### src/rtl/mux_arbiter.sv
// Registered N-channel, W-bit multiplexer with valid/ready on every input and on the output.
// Selection is either a software-fixed channel or round-robin starting from a rotating pointer.
module mux_arbiter #(
    parameter int W = 16,
    parameter int N = 8,
    localparam int SW = $clog2(N)
) (
    input  logic              clk,
    input  logic              reset_n,
    input  logic              mode,
    input  logic [SW-1:0]     sel,
    input  logic [N*W-1:0]    indata,
    input  logic [N-1:0]      invalid,
    output logic [N-1:0]      inready,
    output logic [W-1:0]      outdata,
    output logic [SW-1:0]     outsrc,
    output logic              outvalid,
    input  logic              outready,
    output logic [15:0]       count
);

    logic [SW-1:0]   ptr;
    logic [SW-1:0]   cand;
    logic [SW-1:0]   off;
    logic [SW:0]     sum;
    logic            found;
    logic            load;
    logic            grant;
    logic [2*N-1:0]  dbl;
    logic [N-1:0]    rot;
    logic [W-1:0]    cand_data;

    // Rotating the request vector by ptr turns the wrap-around scan into a plain priority pick.
    assign dbl = {invalid, invalid} >> ptr;
    assign rot = dbl[N-1:0];

    // NOTE: every variable gets a default at the top of the block so no path can infer a latch.
    always_comb begin
        found = 1'b0;
        cand  = '0;
        off   = '0;
        sum   = '0;
        if (!mode) begin
            for (int i = 0; i < N; i++) begin
                if (sel == SW'(i) && invalid[i]) begin
                    found = 1'b1;
                    cand  = SW'(i);
                end
            end
        end else begin
            for (int i = N - 1; i >= 0; i--) begin
                if (rot[i]) begin
                    found = 1'b1;
                    off   = SW'(i);
                end
            end
            sum = {1'b0, ptr} + {1'b0, off};
            if (sum >= (SW+1)'(N)) begin
                sum = sum - (SW+1)'(N);
            end
            cand = sum[SW-1:0];
        end
    end

    assign load = !outvalid || outready;
    // NOTE: gating with reset_n keeps inready low while reset is held, even though the empty register looks loadable.
    assign grant = found && load && reset_n;

    always_comb begin
        inready   = '0;
        cand_data = '0;
        for (int i = 0; i < N; i++) begin
            inready[i] = grant && (cand == SW'(i));
            if (cand == SW'(i)) begin
                cand_data = indata[i*W +: W];
            end
        end
    end

    // NOTE: sequential state uses non-blocking assignments so all registers update from pre-edge values.
    always_ff @(posedge clk or negedge reset_n) begin
        if (!reset_n) begin
            outdata  <= '0;
            outsrc   <= '0;
            outvalid <= 1'b0;
            ptr      <= '0;
            count    <= '0;
        end else if (grant) begin
            outdata  <= cand_data;
            outsrc   <= cand;
            outvalid <= 1'b1;
            count    <= count + 16'd1;
            if (mode) begin
                ptr <= (cand == SW'(N - 1)) ? '0 : cand + SW'(1);
            end
        end else if (outvalid && outready) begin
            outvalid <= 1'b0;
        end
    end

endmodule

### config.mk
export PLATFORM = ihp-sg13g2
export DESIGN_NAME = mux_arbiter
export DESIGN_NICKNAME = d
export VERILOG_FILES = /design/src/rtl/mux_arbiter.sv
export SDC_FILE = /design/constraint.sdc
export NUM_CORES = 1
export LEC_CHECK = 0
export ABC_CLOCK_PERIOD_IN_PS = 5100
export BUFFER_PORTS_ARGS = -buffer_cell sg13g2_buf_2
export CAP_MARGIN = 20
export CORE_MARGIN = 20
export CORE_UTILIZATION = 55
export CTS_CLUSTER_SIZE = 8
export DETAILED_ROUTE_END_ITERATION = 10
export GPL_TIMING_DRIVEN = 0
export PLACE_DENSITY_LB_ADDON = 0.12
export SETUP_SLACK_MARGIN = 0.3
export SLEW_MARGIN = 20
export SYNTH_ARGS = -nofsm -noshare
export SYNTH_HDL_FRONTEND = slang
export SYNTH_SLANG_ARGS = --single-unit
### constraint.sdc
create_clock -name clk -period 5.1 [get_ports clk]
set_input_delay 0.765 -clock clk [delete_from_list [all_inputs] [get_ports clk]]
set_output_delay 0.765 -clock clk [all_outputs]
set_load 0.02 [all_outputs]
[After elaboration in Yosys (flattened, before gate mapping)]
Index checks and enable logic that the tools add are counted.
Cells by class
  $add $sub $neg: 4
  reductions and logical operators: 25
  shifts and indexed selects: 1
  equal/unequal tests: 14
  mux-type cells: 46
  order comparisons: 1
Operators with widths (number)
  $mux 16: 8
  $mux 3: 18
  $eq 3x3->1 const B: 8
  $mux 1: 20
  $logic_and 1x1->1: 19
  $add 16x1->16 const B: 1
  $shr 16x3->8: 1
  $eq 3x2->1 const B: 4
  $eq 3x1->1 const B: 2
  $logic_not 3->1: 2
  $add 3x3->4: 1
  $ge 4x4->1 const B: 1
  $add 3x1->3 const B: 1
  $sub 3x1->3 const B: 1
  $reduce_and 2->1: 1
  $reduce_bool 2->1: 1
  $logic_not 1->1: 1
  $logic_or 1x1->1: 1
Storage, ports and cells
  output and inout bits: 44
  bits of input ports: 143
  logic and storage cells: 96
  flip-flop bits (word level): 39

[Logic depth before layout (Yosys ltp)]
Gate-level depths: netlist of run 1.
  depth after elaboration: 23
  mapped depth: 17
  gate-level depth less buffers: 12

[Least setup slack after synthesis of run 1]
Ideal clock, no wire load.
  path kind: input to output
  start point: input port invalid[2]
  end point: output port inready[5]
  stages on the path: 15
  setup slack: 1.698 ns
  path buffers: 5
  arrival: 2.637 ns
  data required time: 4.335 ns
  cell sequence: buf_2 mux2_1 buf_2 mux2_1 nor3_1 a221oi_1 buf_4 or4_1 a22oi_1 xnor2_1 a21oi_1 buf_4 buf_2 nand2_1 nor4_1
Between the ends
  longest elaborated chain between the ends: 16
  elaborated cells between the ends (all ways): 41
  those cells by class: add/sub (2); order compare (1); eq/ne (1); shift (1); mux (32); reduce/logical (4)
RTL lines
  start: declaration: line 13  | input logic [N-1:0] invalid,
  $shr 16x3->8: line 34  | assign dbl = {invalid, invalid} >> ptr;
  $mux 3 (8 in a row): line 52  | if (rot[i]) begin
  $mux 3: line 43  | if (!mode) begin
  $add 3x3->4: line 57  | sum = {1'b0, ptr} + {1'b0, off};
  $ge 4x4->1 or $sub 3x1->3 (tied branches): line 58, 59
  $mux 3: line 58  | if (sum >= (SW+1)'(N)) begin
  $mux 3: line 43
  $eq 3x3->1: line 73  | inready[i] = grant && (cand == SW'(i));
  $logic_and 1x1->1 (*): line 73
  end: declaration: line 14  | output logic [N-1:0] inready,
Every way passes the cells marked *; elsewhere a longest branch is shown, timed or not. The select of a mux whose other input is x is not followed.

[Worst setup path in the final report of run 1]
  start point: input port invalid[2]
  end point: output port inready[0]
Between the ends
  longest elaborated chain between the ends: 16
  elaborated cells between the ends (all ways): 41
  those cells by class: add/sub (2); order compare (1); shift (1); mux (32); reduce/logical (5)
RTL lines (line)
  $shr 16x3->8: 34
  $mux 3 (8 in a row): 52
  $mux 3: 43
  $add 3x3->4: 57
  $ge 4x4->1 or $sub 3x1->3 (tied branches): 58, 59
  $mux 3: 58
  $mux 3: 43
  $logic_not 3->1: 73
  $logic_and 1x1->1 (*): 73
Marks and branches as above.

==> metrics.yaml, run 1 <==
run_status:
  outcome: "completed"
synthesis:
  synth_top_cell_by_area: "dfrbpq_1"
  synth_area_leaders: "dfrbpq_1 27%, mux2_1 14%, mux4_1 8.2%"
  syn-num-nets: 602
  ys_seq_elements: 39
  netlist_top_cells_count: "53 x mux2_1, 39 x dfrbpq_1, 32 x inv_1, 32 x nand2_1, 30 x a22oi_1"
  synthCells: 459
  ys_warn_count: 1
  synth_flop_cell: "dfrbpq_1"
  synth_top_area_share_pct: 27.4
  yosys.cell_count.top_type: "mux2_1"
  ys_types: 32
  avgSynthCellArea_um2: 15.2
  synth-seq-area-share_pct: 27.4
  synth.cell_area_mm2: 0.00698
clocking:
  clock_sinks: 39
  cts-root-buf: "buf_4"
  htree_levels: 3
  clk_latency_ns: 0.23
  post-cts-setup-buffers: 0
  cts.path.max_buffers: 2
  numCtsBuffers: 9
  cts_tree: "built"
  post_cts_resized: 0
  cts_hold_buf: 0
  path_clk_slew_ns: 0.04
critical_path:
  crit_buf_inv: 11
  required_ns: 4.34
  crit_chain: "buf_2 -> buf_1 -> mux2_1 -> buf_2 -> a221oi_1 -> mux2_1 -> a221oi_1 -> buf_4 -> mux2_1 -> or4_1 -> nor2_2 -> buf_8 -> buf_1 -> buf_4 -> buf_1 -> buf_2 -> buf_1 -> nand2_1 -> nor2_1 -> buf_2"
  critPathLaunchType: "input port"
  critPathMaxFanout: 8
  path_class: "in -> out"
  cpLargestDelayFamily: "buffers and inverters"
  slowest_delay_ns: 0.23
  end_kind: "output pin"
  arrival_ns: 3.65
  slowest_stage: "or4_1"
  rrSetupSlack_ns: 1.49
sta:
  grt_setup_unrepaired: "no"
  worst_pin_slew_ns: 0.379
  skew_ns: 0.0138
  finalSetupTns_ns: 0
  drv_slew: 0
  period_needed_ns: 4.42
  drv_fanout: 0
  setup_ws_ns: 0.682
  final.period_utilization_pct: 86.6
  finalHoldViolCount: 0
  clock.fmax_mhz: 226
  slew_headroom_pct: 84.9
  setup_viol: 0
die:
  die_area_mm2: 0.0233
  tap_cells: 0
  die_x_um: 153
  die_h_um: 153
  rows: 29
  start_util_pct: 56.7
  num_io_pins: 187
  core_area_mm2: 0.0123
placed_design:
  hpwlAfterDp_um: 18000
  dp_slack_ns: 0.768
  dp_cells: 673
  placement.io_buffers: 177
  place_congestion: 0.614
  placed_cell_area_mm2: 0.00886
global_route:
  grt-ovfl-total: 0
  antenna_found_initial: 0
  grt_max_degree: 9
  grt_pass1_vias: 4427
  grt_pass1_wl_um: 32000
  track_usage_pct: 12.2
power:
  p_leak_nw: 271
  vdd_drop_max_mv: 4.19
  power.total_w: 0.00211
  p_per_area_mw_per_mm2: 234
job:
  max_cap_viol_count: 0
drt:
  ant_nets: 0
  via_per_inst: 6.48
  drt-initial-drc-count: 345
  drt-wirelength-per-cell_um: 31.3
  wl_um: 21400
  drc_errors: 0
  vias: 4426
  firstDrtPassIters: 5
final_layout:
  fin_cells: 683
  nNetsFinal: 827
  drive_gt1_share_pct: 32.5
  area_growth_pct: 28.8
  n_antenna_cell: 0
  final_cell_area_mm2: 0.00899
worst_hold_path:
  min_path_type: "reg -> reg"
per-layer routing:
layer / routed length [µm] / vias up / track usage [%]
Metal4: 1200 / 7 / 0.685
Metal1: - / 2163 / -
Metal3: 9680 / 223 / 19.6
Metal5: 35 / - / 0
Metal2: 10500 / 2033 / 30.0
worst register-to-register path, stage delays in order (launching register included):
cell and delay, ns:
dfrbpq_1 0.20, buf_8 0.08, buf_8 0.07, buf_1 0.23
buf_8 0.15, buf_1 0.20, mux4_1 0.32, nand2b_1 0.17
inv_1 0.10, nor3_1 0.05, mux2_1 0.12, or4_1 0.23
nor2_2 0.11, buf_8 0.10, buf_1 0.18, buf_8 0.13
buf_1 0.20, buf_4 0.17, buf_1 0.24, mux2_1 0.23
a221oi_1 0.15, a22oi_1 0.08
worst paths after layout:
kind | end | cells past startpoint | startpoint
max | inready[0] | 20 | invalid[2]
min | count[15] | 1 | count[15]
max reg2reg | outdata[15] | 21 | ptr[1]
min reg2reg | count[15] | 1 | count[15]
max in group asynchronous | count[10] | 6 | reset_n
min in group asynchronous | outdata[9] | 2 | reset_n
cell type report:
type	instances	area, µm²
plain buffers	46	523
clock buffers	9	131
clock inverters	1	5.44
fillers	575	3320
inverters	32	174
multi-input cells	342	4380
flip-flops and latches	39	1910
repair buffers	214	1870
logic make-up (layout without fill, tap and decap cells):
| family | Yosys count | after routing | synth area share (%) |
|---|---|---|---|
| AOI/OAI and AO/OA | 105 | 105 | 17.2 |
| xor gates and xnor gates | 20 | 20 | 4.16 |
| buffers and inverters | 78 | 302 | 9.98 |
| DFF | 39 | 39 | 27.4 |
| muxes | 68 | 68 | 22.0 |
| and+or+nand+nor | 149 | 149 | 19.4 |
power by group:
part / total [W] / switching [W] / internal [W]
Clock: 0.000145 / 0.0000789 / 0.0000655
Sequential: 0.000600 / 0.0000419 / 0.000558
Combinational: 0.00136 / 0.000687 / 0.000677
Total: 0.00211 / 0.000808 / 0.00130
state kept, by name (all words and copies together), names as in the netlist:
signal	count
count	16
outdata	16
outsrc	3
ptr	3
outvalid	1
cell usage in the layout, fill, tap and decap left out:
cell type,count
nor3_2,1
a21oi_1,16
and4_1,2
nor2_1,28
a21o_1,14
buf_1,51
or2_1,2
dfrbpq_1,39
nand2b_1,9
inv_1,33
o21ai_1,19
mux4_1,15
and2_1,15
xor2_1,6
nand3b_1,5
a221oi_1,26
buf_2,195
nand3_1,11
buf_4,17
nor4_1,6
nand4_1,2
nor2b_1,12
a22oi_1,30
buf_8,6
or3_1,1
mux2_1,53
nor2_2,3
xnor2_1,14
nor3_1,8
nand2_1,32
and3_1,8
or4_1,4
stage by stage:
step	hold WS [ns]	utilization [%]
6_report	0.288	73.0
2_1_floorplan	0.320	-
3_5_place_dp	0.275	71.9
3_3_place_gp	0.271	69.8
5_1_grt	0.302	73.0
4_1_cts	0.288	73.0
Note: power is estimated with default switching activity, not from simulation.
==> inputs of run 2 (changes only) <==
- ABC_CLOCK_PERIOD_IN_PS: 5100 -> 3930
- CORE_UTILIZATION: 55 -> 46
- GPL_TIMING_DRIVEN: 0 -> unset
- clock period: 5.1 -> 3.93 ns (I/O delays scaled with it)
==> metrics.yaml, run 2 (synthesis gave the netlist of run 1 again) <==
final_layout:
  drive_gt1_share_pct: 30.4
  regArea_mm2: 0.00191
  nFillCells: 797
  fin_cells: 657
  final_util_pct: 60.0
  n_antenna_cell: 0
  area_growth_pct: 23.7
  layout_common_cells: "186 x buf_2, 53 x mux2_1, 48 x buf_1"
  multi_input_area_mm2: 0.00438
  mostFrequentLayoutCell: "buf_2"
  final_cell_area_mm2: 0.00864
  top_regs: "count (16), outdata (16)"
  nNetsFinal: 801
sta:
  drv_fanout: 0
  finalHoldViolCount: 0
  finalSetupTns_ns: 0
  slew_headroom_pct: 82.7
  grt_setup_unrepaired: "no"
  final.period_utilization_pct: 84.3
  clock.fmax_mhz: 302
  skew_ns: 0.0111
  setup_ws_ns: 0.617
  worst_pin_slew_ns: 0.433
  setup_viol: 0
  drv_slew: 0
  period_needed_ns: 3.31
global_route:
  grt_pass1_vias: 4360
  grt-ovfl-total: 0
  grt_pass1_wl_um: 30800
  grt_max_degree: 9
  antenna_found_initial: 0
  track_usage_pct: 10.2
worst_hold_path:
  min_path_type: "reg -> reg"
  hold_path_end: "count[15]"
  hold_depth: 1
  min_from: "count[15]"
power:
  p_per_area_mw_per_mm2: 293
  p_leak_nw: 408
  netSwitchingFraction_pct: 38.5
  switching_power_w: 0.000976
  vdd_drop_max_mv: 3.74
  seq_power_share_pct: 31.2
  p_comb_share_pct: 61.5
  p_int_w: 0.00156
  clockPowerShare_pct: 7.3
critical_path:
  rr_endpoint: "outdata[14]"
  required_ns: 3.34
  rrSetupSlack_ns: 0.67
  reg2reg_depth: 16
  path_class: "reg -> out"
  critPathLaunchType: "flip-flop"
  end_kind: "output pin"
  critPathMaxFanout: 7
  arrival_ns: 2.72
  rr_startpoint: "ptr[1]"
placed_design:
  dp_cells: 647
  placement.io_buffers: 186
  placed_cell_area_mm2: 0.00850
  dp_slack_ns: 0.554
  hpwlAfterDp_um: 17400
  place_congestion: 0.629
drt:
  vias: 4183
  firstDrtPassIters: 4
  wl_um: 20500
  drc_errors: 0
  drt-initial-drc-count: 300
  drt-wirelength-per-cell_um: 31.2
  ant_nets: 0
  via_per_inst: 6.37
clocking:
  post-cts-setup-buffers: 0
  numCtsBuffers: 9
  cts_tree: "built"
  clock_sinks: 39
  path_clk_slew_ns: 0.04
  cts.path.max_buffers: 2
  cts_hold_buf: 0
  clk_latency_ns: 0.23
  htree_levels: 3
  post_cts_resized: 0
  cts-root-buf: "buf_4"
die:
  num_io_pins: 187
  core_area_mm2: 0.0144
  die_x_um: 163
  rows: 31
  start_util_pct: 48.5
  die_h_um: 163
  die_area_mm2: 0.0266
  tap_cells: 0
job:
  max_cap_viol_count: 0
run_status:
  outcome: "completed"
-- run 2: worst max path at each step --
stage | end | cells past startpoint | startpoint
6_report | inready[3] | 12 | ptr[1]
5_1_grt | inready[3] | 13 | ptr[1]
3_5_place_dp | outdata[14] | 17 | invalid[6]
4_1_cts | inready[3] | 12 | ptr[1]
3_3_place_gp | outdata[14] | 17 | invalid[6]
2_1_floorplan | inready[5] | 15 | invalid[2]
-- run 2: through the flow --
step	hold WS (ns)	power (W)
2_1_floorplan	0.320	0.00203
3_3_place_gp	0.273	0.00231
3_5_place_dp	0.277	0.00233
4_1_cts	0.292	0.00253
5_1_grt	0.315	0.00269
6_report	0.284	0.00253
-- run 2: metal layers --
metal / vias to the layer above / GRT usage (%) / routed length (µm)
Metal1: 2105 / - / -
Metal2: 1928 / 24.3 / 10100
Metal3: 150 / 17.3 / 9540
Metal4: 0 / 0.224 / 847
Metal5: - / 0 / 0
-- run 2: power groups by stage --
stage               logic [W]  clock network [W]  registers, W
global placement      0.00151                  0      0.000795
detailed placement    0.00154                  0      0.000798
global route          0.00169           0.000204      0.000803
finish                0.00156           0.000185      0.000792
floorplan             0.00119                  0      0.000846
CTS                   0.00155           0.000189      0.000791
-- run 2: final cells by class --
class,instances,share of cell area (%)
Clock buffer,9,1.51
Sequential cell,39,22.1
Timing Repair Buffer,234,23.6
Inverter,32,2.02
Clock inverter,1,0.0630
Multi-Input combinational cell,342,50.7
-- run 2: worst max-delay path, stage by stage (launching register included) --
cell      delay [ns]
dfrbpq_1        0.26
buf_1           0.22
nor2b_1         0.21
a221oi_1        0.13
or4_1           0.23
a221oi_1        0.38
mux2_1          0.25
or4_1           0.23
nor2_2          0.13
buf_1           0.15
nor2_2          0.11
nor2b_1         0.10
buf_2           0.10
==> inputs of run 3 (changes only) <==
- ABC_CLOCK_PERIOD_IN_PS: 3930 -> 2700
- clock period: 3.93 -> 2.7 ns (I/O delays scaled with it)
==> metrics.yaml, run 3 (synthesis gave the netlist of run 1 again) <==
run_status:
  outcome: "completed"
drt:
  ant_nets: 0
  via_per_inst: 6.19
  drt-initial-drc-count: 285
  wl_metal2_um: 11100
  drc_errors: 0
  drt-wirelength-per-cell_um: 30.9
  wl_um: 22200
  firstDrtPassIters: 4
  vias: 4456
  wl_metal4_um: 902
  wl_metal3_um: 10200
die:
  die_x_um: 163
  num_io_pins: 187
  die_area_mm2: 0.0266
  die_h_um: 163
  tap_cells: 0
  rows: 31
  core_area_mm2: 0.0144
  start_util_pct: 48.5
sta:
  setup_viol: 0
  grt_setup_unrepaired: "yes"
  fin_hold_ws_ns: 0.282
  drv_slew: 0
  worst_pin_slew_ns: 0.292
  drv_fanout: 0
  period_needed_ns: 2.64
  skew_ns: 0.00967
  slew_headroom_pct: 88.3
  final.period_utilization_pct: 97.8
  finalHoldViolCount: 0
  finalSetupTns_ns: 0
  clock.fmax_mhz: 379
clocking:
  cts-root-buf: "buf_4"
  cts_tree: "built"
  numCtsBuffers: 9
  path_clk_slew_ns: 0.04
  htree_levels: 3
  cts.path.max_buffers: 2
  cts_hold_buf: 0
  clock_sinks: 39
  clk_latency_ns: 0.23
final_layout:
  drive_gt1_share_pct: 39.7
  mostFrequentLayoutCell: "buf_2"
  n_antenna_cell: 0
  nFillCells: 680
  nNetsFinal: 864
  area_growth_pct: 43.2
  fin_cells: 720
  layout_common_cells: "197 x buf_2, 69 x buf_1, 49 x mux2_1"
  top_regs: "count (16), outdata (16)"
placed_design:
  place_congestion: 0.632
  placement.io_buffers: 186
  dp_cells: 662
  hpwlAfterDp_um: 17800
global_route:
  grt_pass1_wl_um: 32600
  grt_pass1_vias: 4522
  antenna_found_initial: 0
  grt-ovfl-total: 0
  track_usage_pct: 10.8
  grt_max_degree: 9
job:
  max_cap_viol_count: 0
power:
  seq_power_share_pct: 25.4
  vdd_drop_max_mv: 10.0
  switching_power_w: 0.00164
  p_leak_nw: 362
  p_per_area_mw_per_mm2: 458
  clockPowerShare_pct: 5.8
  power.total_w: 0.00458
  p_int_w: 0.00294
  netSwitchingFraction_pct: 35.8
  p_comb_share_pct: 68.8
critical_path:
  required_ns: 2.30
  path_class: "in -> out"
  critPathLaunchType: "input port"
  end_kind: "output pin"
  critPathMaxFanout: 8
  arrival_ns: 2.24
worst_hold_path:
  min_path_type: "reg -> reg"
[run 3: worst paths after layout]
path                            startpoint     endpoint  slack, ns  depth (start not counted)
max in group asynchronous          reset_n     count[2]       1.75                          3
worst max-delay path            invalid[5]   inready[1]       0.06                         13
worst max register to register      ptr[1]  outdata[12]       0.15                         18
worst min register to register   count[15]    count[15]       0.28                          1
min in group asynchronous          reset_n  outdata[14]       0.43                          1
worst min-delay path             count[15]    count[15]       0.28                          1
[run 3: metal layers]
metal / GRT usage, % / share of wire [%]
Metal5: 0 / 0
Metal2: 26.1 / 50
Metal4: 0.0689 / 4.1
Metal3: 17.8 / 46
[run 3: layout make-up]
| cell class | count | area [µm²] | share of cell area [%] |
|---|---|---|---|
| clock buffer | 9 | 131 | 1.31 |
| multi-input combinational | 342 | 4570 | 45.6 |
| timing repair buffer | 297 | 3210 | 32.1 |
| inverter | 32 | 174 | 1.74 |
| sequential | 39 | 1920 | 19.2 |
| clock inverter | 1 | 5.44 | 0.0544 |
[run 3: power by group through the flow]
stage | logic [W] | registers (W) | clock network, W
finish | 0.00315 | 0.00116 | 0.000265
CTS | 0.00269 | 0.00116 | 0.000268
global placement | 0.00239 | 0.00116 | 0
global route | 0.00334 | 0.00118 | 0.000295
detailed placement | 0.00243 | 0.00117 | 0
floorplan | 0.00185 | 0.00123 | 0
[run 3: what timing repair did]
action | in CTS | in global routing
pin swaps | 18 | 41
endpoints found under the setup margin | 25 | 27
gates resized for setup | 46 | 52
hold endpoints to repair | 0 | 0
setup buffers | 24 | 24
[run 3: metrics by stage]
step           utilization (%)  cell area, µm²  setup slack [ns]
2_1_floorplan                -            7270             0.247
3_3_place_gp              61.2            8810            0.0405
3_5_place_dp              61.2            8810           -0.0391
4_1_cts                   64.9            9350             0.109
5_1_grt                   69.5           10000           -0.0737
6_report                  69.5           10000            0.0596
[run 3: critical path, stage by stage]
cell	delay, ns
buf_2	0.11
nor2_2	0.11
a221oi_1	0.11
or4_1	0.24
a221oi_1	0.17
buf_2	0.15
mux2_1	0.17
or4_1	0.23
nor2_2	0.11
buf_8	0.11
and2_1	0.10
nor2b_2	0.12
buf_8	0.09
